$ cat config.mk
export PLATFORM = asap7
export DESIGN_NAME = multicycle_control_unit
export DESIGN_NICKNAME = d
export VERILOG_FILES = /design/src/rtl/multicycle_control_unit.sv
export SDC_FILE = /design/constraint.sdc
export NUM_CORES = 1
export LEC_CHECK = 0
export BUFFER_PORTS_ARGS = -buffer_cell BUFx2_ASAP7_75t_R
export CORE_UTILIZATION = 50
export CORNER = WC
export DETAILED_ROUTE_END_ITERATION = 10
export HOLD_SLACK_MARGIN = 10.0
export PLACE_DENSITY = 0.76
export SLEW_MARGIN = 0
export SYNTH_ARGS = -nofsm -noshare
export SYNTH_HDL_FRONTEND = slang
export SYNTH_SLANG_ARGS = --single-unit
$ cat constraint.sdc
# times in ps, capacitances in fF
create_clock -name CLK -period 690 [get_ports CLK]
set_input_delay 34.5 -clock CLK [delete_from_list [all_inputs] [get_ports CLK]]
set_output_delay 34.5 -clock CLK [all_outputs]
set_load 3 [all_outputs]
$ cat src/rtl/multicycle_control_unit.sv
// Multicycle MIPS control FSM: FETCH/DECODE/EXEC/MEM/WB sequencing with ihit/dhit handshakes,
// a memory-wait watchdog and a retired-instruction counter.
module multicycle_control_unit #(
    parameter int unsigned DATA_W    = 32,
    parameter int unsigned TIMEOUT_W = 8,
    parameter int unsigned CNT_W     = 32
) (
    input  logic              CLK,
    input  logic              nRST,
    input  logic              ihit,
    input  logic              dhit,
    input  logic [DATA_W-1:0] imemload,
    input  logic              zero,
    output logic              imemREN,
    output logic              dREN,
    output logic              dWEN,
    output logic              IRWr,
    output logic              PCWr,
    output logic [1:0]        PCsrc,
    output logic              RegWr,
    output logic [DATA_W-1:0] instr,
    output logic [2:0]        state,
    output logic              halt,
    output logic              bus_err,
    output logic [CNT_W-1:0]  instret
);

    typedef enum logic [2:0] {
        StFetch  = 3'd0,
        StDecode = 3'd1,
        StExec   = 3'd2,
        StMem    = 3'd3,
        StWb     = 3'd4,
        StHalt   = 3'd5
    } state_e;

    localparam logic [5:0] OpRtype = 6'h00;
    localparam logic [5:0] OpJ     = 6'h02;
    localparam logic [5:0] OpJal   = 6'h03;
    localparam logic [5:0] OpBeq   = 6'h04;
    localparam logic [5:0] OpBne   = 6'h05;
    localparam logic [5:0] OpLw    = 6'h23;
    localparam logic [5:0] OpSw    = 6'h2B;
    localparam logic [5:0] OpHalt  = 6'h3F;
    localparam logic [5:0] FnJr    = 6'h08;

    state_e                 state_q, state_d;
    logic [DATA_W-1:0]      instr_q, instr_d;
    logic                   halt_q, halt_d;
    logic                   bus_err_q, bus_err_d;
    logic [CNT_W-1:0]       instret_q, instret_d;
    logic [TIMEOUT_W-1:0]   wait_cnt_q, wait_cnt_d;

    logic [5:0]             opcode;
    logic [5:0]             funct;
    logic                   wait_tick;
    logic [TIMEOUT_W-1:0]   wait_inc;

    assign opcode   = instr_q[31:26];
    assign funct    = instr_q[5:0];
    assign wait_inc = wait_cnt_q + TIMEOUT_W'(1);

    always_comb begin
        state_d   = state_q;
        instr_d   = instr_q;
        halt_d    = halt_q;
        bus_err_d = bus_err_q;
        instret_d = instret_q;
        imemREN   = 1'b0;
        dREN      = 1'b0;
        dWEN      = 1'b0;
        IRWr      = 1'b0;
        PCWr      = 1'b0;
        PCsrc     = 2'b00;
        RegWr     = 1'b0;
        wait_tick = 1'b0;

        case (state_q)
            StFetch: begin
                imemREN = 1'b1;
                if (ihit) begin
                    IRWr    = 1'b1;
                    PCWr    = 1'b1;
                    instr_d = imemload;
                    state_d = StDecode;
                end else begin
                    wait_tick = 1'b1;
                end
            end
            StDecode: begin
                if (opcode == OpHalt) begin
                    state_d = StHalt;
                end else if (opcode == OpJ || opcode == OpJal) begin
                    PCWr    = 1'b1;
                    PCsrc   = 2'b10;
                    RegWr   = (opcode == OpJal);
                    state_d = StFetch;
                end else if (opcode == OpRtype && funct == FnJr) begin
                    PCWr    = 1'b1;
                    PCsrc   = 2'b11;
                    state_d = StFetch;
                end else begin
                    state_d = StExec;
                end
            end
            StExec: begin
                case (opcode)
                    OpBeq, OpBne: begin
                        if ((opcode == OpBeq) == zero) begin
                            PCWr  = 1'b1;
                            PCsrc = 2'b01;
                        end
                        state_d = StFetch;
                    end
                    OpLw, OpSw: state_d = StMem;
                    // R-type and ADDI/ADDIU/SLTI/SLTIU/ANDI/ORI/XORI/LUI
                    OpRtype, 6'h08, 6'h09, 6'h0A, 6'h0B,
                    6'h0C, 6'h0D, 6'h0E, 6'h0F: state_d = StWb;
                    default: state_d = StFetch;
                endcase
            end
            StMem: begin
                if (opcode == OpLw) begin
                    dREN = 1'b1;
                    if (dhit) state_d = StWb;
                    else      wait_tick = 1'b1;
                end else if (opcode == OpSw) begin
                    dWEN = 1'b1;
                    if (dhit) state_d = StFetch;
                    else      wait_tick = 1'b1;
                end else begin
                    state_d = StFetch;
                end
            end
            StWb: begin
                RegWr   = 1'b1;
                state_d = StFetch;
            end
            StHalt:  state_d = StHalt;
            default: state_d = StFetch;
        endcase

        // Fires on the (2^TIMEOUT_W-1)th consecutive wait cycle; a hit that cycle wins.
        if (wait_tick && (&wait_inc)) begin
            state_d   = StHalt;
            bus_err_d = 1'b1;
        end

        if (state_d == StHalt) halt_d = 1'b1;

        if (state_d == StFetch && state_q != StFetch) instret_d = instret_q + CNT_W'(1);

        if (state_d != state_q) wait_cnt_d = '0;
        else if (wait_tick)     wait_cnt_d = wait_inc;
        else                    wait_cnt_d = '0;
    end

    always_ff @(posedge CLK or negedge nRST) begin
        if (!nRST) begin
            state_q    <= StFetch;
            instr_q    <= '0;
            halt_q     <= 1'b0;
            bus_err_q  <= 1'b0;
            instret_q  <= '0;
            wait_cnt_q <= '0;
        end else begin
            state_q    <= state_d;
            instr_q    <= instr_d;
            halt_q     <= halt_d;
            bus_err_q  <= bus_err_d;
            instret_q  <= instret_d;
            wait_cnt_q <= wait_cnt_d;
        end
    end

    assign instr   = instr_q;
    assign state   = state_q;
    assign halt    = halt_q;
    assign bus_err = bus_err_q;
    assign instret = instret_q;

endmodule

==> flow_summary.ini, run 1 <==
[status]
status = finished clean

[yosys]
syn_area_per_cell_sq_um = 0.149
ys.flop_type = DFFASRHQNx1
synth_seq_area_share = 0.511
ys_ff_latch = 77
synth.area.top_cells = DFFASRHQNx1 51%, INVx1 5.8%, XNOR2x2 5.6%
synth.largest_area_cell = DFFASRHQNx1
synth.cell_area_sq_um = 57.1
yosysWarnings = 1
synth_cell_types = 35
synth_top_area_share = 0.511
ys_async_sr_fraction = 1.00
syn-instance-count = 384

[timing]
period_share = 0.849
max-slew-margin-rel = 0.272
min_period_ps = 586
fin_skew_ps = 6.31
rsz0062_at_grt = false
max_freq_mhz = 1710
setup_viol = 0
drv_slew = 0
hold_viol = 0
tns_ps = 0
tightest_slew_ps = 233

[cells_and_area]
fin_cells = 704
antenna_cells = 0
drive_gt1_frac = 0.403
layout_commonest_cell = BUFx2
final_cell_mix = 164 x BUFx2, 77 x DFFASRHQNx1, 77 x TIEHIx1, 76 x INVx1
nNetsFinal = 661
area_growth_pct = 32.1

[worst_hold_path]
min_path_type = in2reg
hold_path_depth = 4

[worst_setup_path]
path_class = reg2out
endpoint = imemREN
cp.arrival_ps = 552
crit_start = state[0]
r2r-start = instret[6]
worstSetupEndpointType = output port
rr_endpoint = instret[31]
rrSetupSlack_ps = 120
cp-start-kind = register
cp_max_fo = 43
r2r_cells = 7
required_ps = 656

[power_and_ir_drop]
p_per_area_mw_per_mm2 = 5510
p_leak_nw = 769
ir_worst_vdd_mv = 2.73

[cts]
cts-buffers-inserted = 9
cts_root_buffer = BUFx4
path_clk_slew_ps = 34
clock_sinks = 77
cts_tree = done
clk_latency_ps = 91
cts_hold_buf = 37
cts_buffer_depth = 2
htree_levels = 3
postCtsSetupBuffers = 0

[placement]
place.port_buffers = 113
dp_cells = 641
hpwlAfterDp_um = 866
globalplace.congestion = 0.578

[global_route]
grt_max_degree = 44
gr-total-overflow = 0
track_usage = 0.0894
grt_first_pass_wirelength_um = 1870
grt_pass1_vias = 4170

[route]
drt-initial-drc-count = 100
drc = 0
wire_per_inst_um = 1.70
vias_per_cell = 6.15
dr_wl_m3_um = 582
vias = 4329
m4_length_um = 130
wl_m2_um = 412
wl_um = 1200
dr.pass1.iters = 4
antenna_left = 0

[floorplan]
coreArea_sq_um = 112
dieWidth_um = 12.7
row_count = 39
ios = 114
start_util = 0.509
fp.dieH_um = 12.7
die_area_sq_um = 161

[job]
maxCapViolations = 0
## Yosys cell counts (7+ instances only)
library cell,number
AND2x2,20
AND3x1,36
AO21x1,36
BUFx2,12
DFFASRHQNx1,77
INVx1,76
NAND2x1,8
OAI21x1,8
OR3x1,17
OR4x1,10
XNOR2x1,7
XNOR2x2,20
## kinds of logic (layout without fill, tap and decap cells)
kind of cell,count (synthesis),in the layout,share of synthesized area
AO/OA/AOI/OAI,53,53,0.0915
AND/OR/NAND/NOR,128,128,0.224
other,1,77,0.000766
XOR/XNOR,30,30,0.0861
buffers and inverters,95,261,0.0858
flip-flops,77,77,0.511
## worst max-delay path: stages, from the launching register on
cell	delay, ps
DFFASRHQNx1	114
INVx2	41
OR3x2	69
INVx2	26
BUFx2	120
BUFx2	76
## state kept, by name, indices dropped and copies added, names as in the netlist
name        count
instr          32
halt            1
bus_err         1
state           3
instret        32
wait_cnt_q      8
## metal layers
metal,part of all wire,vias up,track usage
M7,0,-,0
M6,0,0,0
M5,0.060,0,0.0436
M4,0.11,83,0.0375
M3,0.49,304,0.171
M2,0.34,2303,0.192
M1,-,1639,-
## area by class of cell
class                           count  area [sq um]
Inverter                           81          3.62
Multi-Input combinational cell    211          22.9
Tie cell                           77          3.37
Sequential cell                    77          29.2
Tap cell                           78          2.27
Clock buffer                       13          1.71
Fill cell                         566          36.7
Timing Repair Buffer              167          12.3
## power by group
group          internal [W]  switching, W  leakage [nW]   total, W
logic             0.0000865      0.000114           565   0.000201
registers          0.000126     0.0000202           173   0.000146
clock network     0.0000364     0.0000318          30.9  0.0000681
## how the worst min path moves through the flow
stage,startpoint,end,slack [ps]
3_3_place_gp,nRST,instr[24],74
4_1_cts,imemload[10],instr[10],11
2_1_floorplan,nRST,bus_err,6
3_5_place_dp,imemload[27],instr[27],76
6_report,imemload[22],instr[22],15
5_1_grt,imemload[17],instr[17],10
## metrics by stage
step | total power [W] | setup WS, ps | util | instance area, sq um | hold WS [ps]
after floorplan | 0.000294 | 159 | - | 60.4 | 6.25
after global placement | 0.000342 | 135 | 0.624 | 69.9 | 73.7
after detailed placement | 0.000344 | 129 | 0.624 | 69.9 | 75.6
after CTS | 0.000415 | 110 | 0.664 | 74.4 | 10.8
after global routing | 0.000431 | 80.9 | 0.673 | 75.4 | 10.3
final | 0.000415 | 104 | 0.673 | 75.4 | 15.2
No activity file was read; power rests on OpenSTA's default activity.
==> inputs of run 2 (changes only) <==
==> constraint.sdc (replaced) <==
# times in ps, capacitances in fF
create_clock -name CLK -period 570 [get_ports CLK]
set_input_delay 28.5 -clock CLK [delete_from_list [all_inputs] [get_ports CLK]]
set_output_delay 28.5 -clock CLK [all_outputs]
set_load 3 [all_outputs]
==> run 2 against run 1 <==
Against the previous run: non-clock buffer count is 27 higher; critical path type is now reg2reg; worst hold slack worse by 1.2 ps; global-route usage is 0.54 points higher.
==> flow_summary.ini, run 2 (synthesis results as in run 1) <==
[worst_setup_path]
required_ps = 633
path_class = reg2reg
r2r_cells = 7
cp_cell_sequence = OR4x2, OR5x1, NOR2x1, AND5x2, NAND2x2, OR4x2, XNOR2x2
rr_endpoint = instret[31]
endpoint = instret[31]
worstSetupEndpointType = register
slowest_stage = DFFASRHQNx1
path_common_cell = OR4x2
crit_start = instret[8]
r2r-start = instret[8]
critical_path_buf_inv_count = 0
rrSetupSlack_ps = 20
critPathMaxStageDelay_ps = 105
cp.arrival_ps = 613
cp.depth = 7
cp-start-kind = register
cp_top_family = simple AND/OR/NAND/NOR gates
cp_max_fo = 12

[floorplan]
fp.dieH_um = 12.7
coreArea_sq_um = 112
row_count = 39
dieWidth_um = 12.7
ios = 114
die_area_sq_um = 161
start_util = 0.509

[global_route]
gr-total-overflow = 0
track_usage = 0.0948
grt_max_degree = 44
grt_pass1_vias = 4333
grt_first_pass_wirelength_um = 2000

[cells_and_area]
antenna_cells = 0
drive_gt1_frac = 0.430
final_cell_mix = 194 x BUFx2, 77 x DFFASRHQNx1, 77 x TIEHIx1, 76 x INVx1
nNetsFinal = 688
layout_commonest_cell = BUFx2
area_growth_pct = 35.6
fin_util = 0.691
nFillCells = 576

[timing]
tightest_slew_ps = 230
hold_viol = 0
setup_viol = 0
worst_slack_ps = 20.4
drv_slew = 0
max_freq_mhz = 1820
period_share = 0.964
tns_ps = 0
fin_skew_ps = 6.46
rsz0062_at_grt = false
min_period_ps = 550
max-slew-margin-rel = 0.280

[cts]
clock_sinks = 77
htree_levels = 3
cts-buffers-inserted = 9
clk_latency_ps = 91
cts_buffer_depth = 2
postCtsSetupBuffers = 0
cts_resized = 0
cts_tree = done
path_clk_slew_ps = 35
cts_root_buffer = BUFx4

[worst_hold_path]
min_path_type = in2reg

[placement]
globalplace.congestion = 0.580
hpwlAfterDp_um = 904
pre_cts_ws_ps = 27.5
place.port_buffers = 113

[power_and_ir_drop]
ir_worst_vdd_mv = 3.24
p_leak_nw = 797
p_per_area_mw_per_mm2 = 6610

[route]
dr_wl_m3_um = 626
vias_per_cell = 6.17
drt-initial-drc-count = 115
wl_m2_um = 413
wire_per_inst_um = 1.69
antenna_left = 0
wl_um = 1240
vias = 4529
dr.pass1.iters = 4
drc = 0
m4_length_um = 145

[job]
maxCapViolations = 0

[status]
status = finished clean
[run 2: layer usage]
layer  GRT usage  share of wire
M2         0.201           0.33
M3         0.191           0.50
M4        0.0425           0.12
M5        0.0324          0.044
M6             0              0
M7             0              0
[run 2: power breakdown]
part	leakage (nW)	internal (W)	switching [W]
Clock	31.0	0.0000422	0.0000415
Sequential	173	0.000152	0.0000198
Combinational	593	0.000110	0.000146
Total	797	0.000304	0.000207
[run 2: timing repair]
| item | in CTS | in global routing |
|---|---|---|
| endpoints found under the hold margin | 66 | 0 |
| hold buffers | 67 | 0 |
| endpoints found under the setup margin | 0 | 0 |
[run 2: worst register-to-register path, stage delays in order, from the launching register on]
cell and delay, ps:
DFFASRHQNx1 105, OR4x2 77, OR5x1 86, NOR2x1 29, AND5x2 66, NAND2x2 35
OR4x2 77, XNOR2x2 45
[run 2: worst min-delay path by stage]
stage	endpoint	cells after the start	slack (ps)	startpoint
global route	instr[27]	4	15	imemload[27]
finish	state[0]	5	14	dhit
floorplan	bus_err	0	0.3	nRST
CTS	state[0]	5	12	dhit
global placement	instr[23]	1	61	nRST
detailed placement	instr[23]	1	61	nRST
[run 2: layout make-up]
cell class	instances	area [sq um]	area share
Inverter	81	3.62	0.0467
Sequential cell	77	29.2	0.377
Multi-Input combinational cell	211	22.9	0.296
Clock inverter	2	0.160	0.00207
Tap cell	78	2.27	0.0294
Timing Repair Buffer	194	14.2	0.183
Clock buffer	14	1.65	0.0213
Tie cell	77	3.37	0.0435
[run 2: stage by stage]
step	hold slack (ps)	std cells	cell area (sq um)	power, W
2_1_floorplan	0.252	460	60.4	0.000356
3_3_place_gp	61.0	651	70.7	0.000419
3_5_place_dp	61.4	651	70.7	0.000422
4_1_cts	11.8	734	77.4	0.000511
5_1_grt	14.8	734	77.4	0.000529
6_report	14.0	734	77.4	0.000512
==> inputs of run 3 (changes only) <==
==> constraint.sdc (replaced) <==
# times in ps, capacitances in fF
create_clock -name CLK -period 530 [get_ports CLK]
set_input_delay 26.5 -clock CLK [delete_from_list [all_inputs] [get_ports CLK]]
set_output_delay 26.5 -clock CLK [all_outputs]
set_load 3 [all_outputs]
==> run 3 against run 2 <==
Against the previous run: clock power is 0.5% lower; die area stayed put; core utilization is 2.4 points higher; first-iteration DRC count is 5.2% lower; critical path depth stayed put; global-route usage is 0.49 points higher; sequential power is 6% higher; clock-buffer cell count is 3 lower; largest cell class unchanged.
==> flow_summary.ini, run 3 (synthesis results as in run 1) <==
[status]
status = finished clean

[power_and_ir_drop]
ir_worst_vdd_mv = 3.29
p_clk_frac = 0.149
power_frac_seq = 0.326
p_total_w = 0.000558
switching_power_w = 0.000231
pwr-share-comb = 0.525
p_leak_nw = 844
p_int_w = 0.000326
p_per_area_mw_per_mm2 = 6970
swShare = 0.413

[timing]
worst_slack_ps = 14.2
max-slew-margin-rel = 0.443
setup_viol = 0
tns_ps = 0
min_period_ps = 516
rsz0062_at_grt = false
tightest_slew_ps = 178
hold_viol = 0
max_freq_mhz = 1940
fin_skew_ps = 8.15
drv_slew = 0
period_share = 0.973

[route]
vias = 4724
antenna_left = 0
wl_um = 1300
drt-initial-drc-count = 109
vias_per_cell = 6.15
drc = 0
wire_per_inst_um = 1.69
dr.pass1.iters = 3

[cells_and_area]
area_growth_pct = 40.2
layout_commonest_cell = BUFx2
fin_cells = 768
drive_gt1_frac = 0.458
final_cell_mix = 222 x BUFx2, 77 x DFFASRHQNx1, 77 x TIEHIx1, 76 x INVx1
nNetsFinal = 722
antenna_cells = 0

[worst_setup_path]
cp-start-kind = register
r2r_cells = 7
cp_max_fo = 6
cp.arrival_ps = 582
path_class = reg2reg
worstSetupEndpointType = register
required_ps = 596

[worst_hold_path]
hold_path_depth = 4
min_path_type = in2reg

[job]
maxCapViolations = 0

[floorplan]
ios = 114
start_util = 0.509
dieWidth_um = 12.7
fp.dieH_um = 12.7
die_area_sq_um = 161
coreArea_sq_um = 112
row_count = 39

[placement]
dp_cells = 672
globalplace.congestion = 0.565
place.port_buffers = 113
hpwlAfterDp_um = 907
pre_cts_ws_ps = 3.23

[cts]
cts_buffer_depth = 2
cts-buffers-inserted = 9
cts_tree = done
cts_root_buffer = BUFx4
htree_levels = 3
path_clk_slew_ps = 36
clk_latency_ps = 95
clock_sinks = 77

[global_route]
grt_use_m2 = 0.221
gr-usage-m3 = 0.199
grt_pass1_vias = 4471
globalRoutem4Util = 0.0344
grt_max_degree = 40
grt_first_pass_wirelength_um = 2090
top_usage_layer = M2
track_usage = 0.0997
gr-total-overflow = 0
-- run 3: power by group through the flow --
| stage | clock network [W] | logic [W] | registers, W |
|---|---|---|---|
| 2_1_floorplan | 0 | 0.000193 | 0.000189 |
| 3_3_place_gp | 0 | 0.000276 | 0.000184 |
| 3_5_place_dp | 0 | 0.000278 | 0.000185 |
| 4_1_cts | 0.0000836 | 0.000288 | 0.000181 |
| 5_1_grt | 0.0000887 | 0.000306 | 0.000184 |
| 6_report | 0.0000833 | 0.000293 | 0.000182 |
-- run 3: per-layer routing --
metal  routed length (um)  up-vias
M7                      0        -
M6                      0        0
M5                     55        0
M4                    147       82
M3                    648      369
M2                    443     2506
M1                      -     1767
-- run 3: repair_timing --
item,4_1_cts,5_1_grt
setup buffers,4,5
cloned,0,1
hold endpoints to repair,72,1
pin swaps,1,7
hold buffers,69,1
setup endpoints to repair,1,8
-- run 3: path summary, 6_finish.rpt --
path	start	endpoint	slack, ps
max	instret[8]	instret[31]	14
min	imemload[27]	instr[27]	19
max reg2reg	instret[8]	instret[31]	14
min reg2reg	halt	halt	83
max in group asynchronous	nRST	instr[6]	448
min in group asynchronous	nRST	wait_cnt_q[3]	23
-- run 3: metrics by stage --
stage               area [sq um]  hold WS [ps]   util
CTS                         79.2          12.8  0.707
floorplan                   60.4         -1.75      -
global route                80.0          13.1  0.714
global placement            72.2          66.7  0.645
detailed placement          72.2          65.8  0.645
finish                      80.0          18.8  0.714
-- run 3: final cells by class --
cell class              count  area, sq um
fillers                   563         32.0
flip-flops and latches     77         29.2
multi-input cells         212         23.2
repair buffers            227         16.8
inverters                  81         3.62
tie cells                  77         3.37
well taps                  78         2.27
clock buffers              11         1.20
clock inverters             5        0.408
-- run 3: critical path, stage by stage (launching register included) --
cell         delay (ps)
DFFASRHQNx1          97
OR4x2                75
OR5x1                84
NOR2x1               29
AND5x2               60
NAND2x2              26
OR4x2                72
XNOR2x2              46
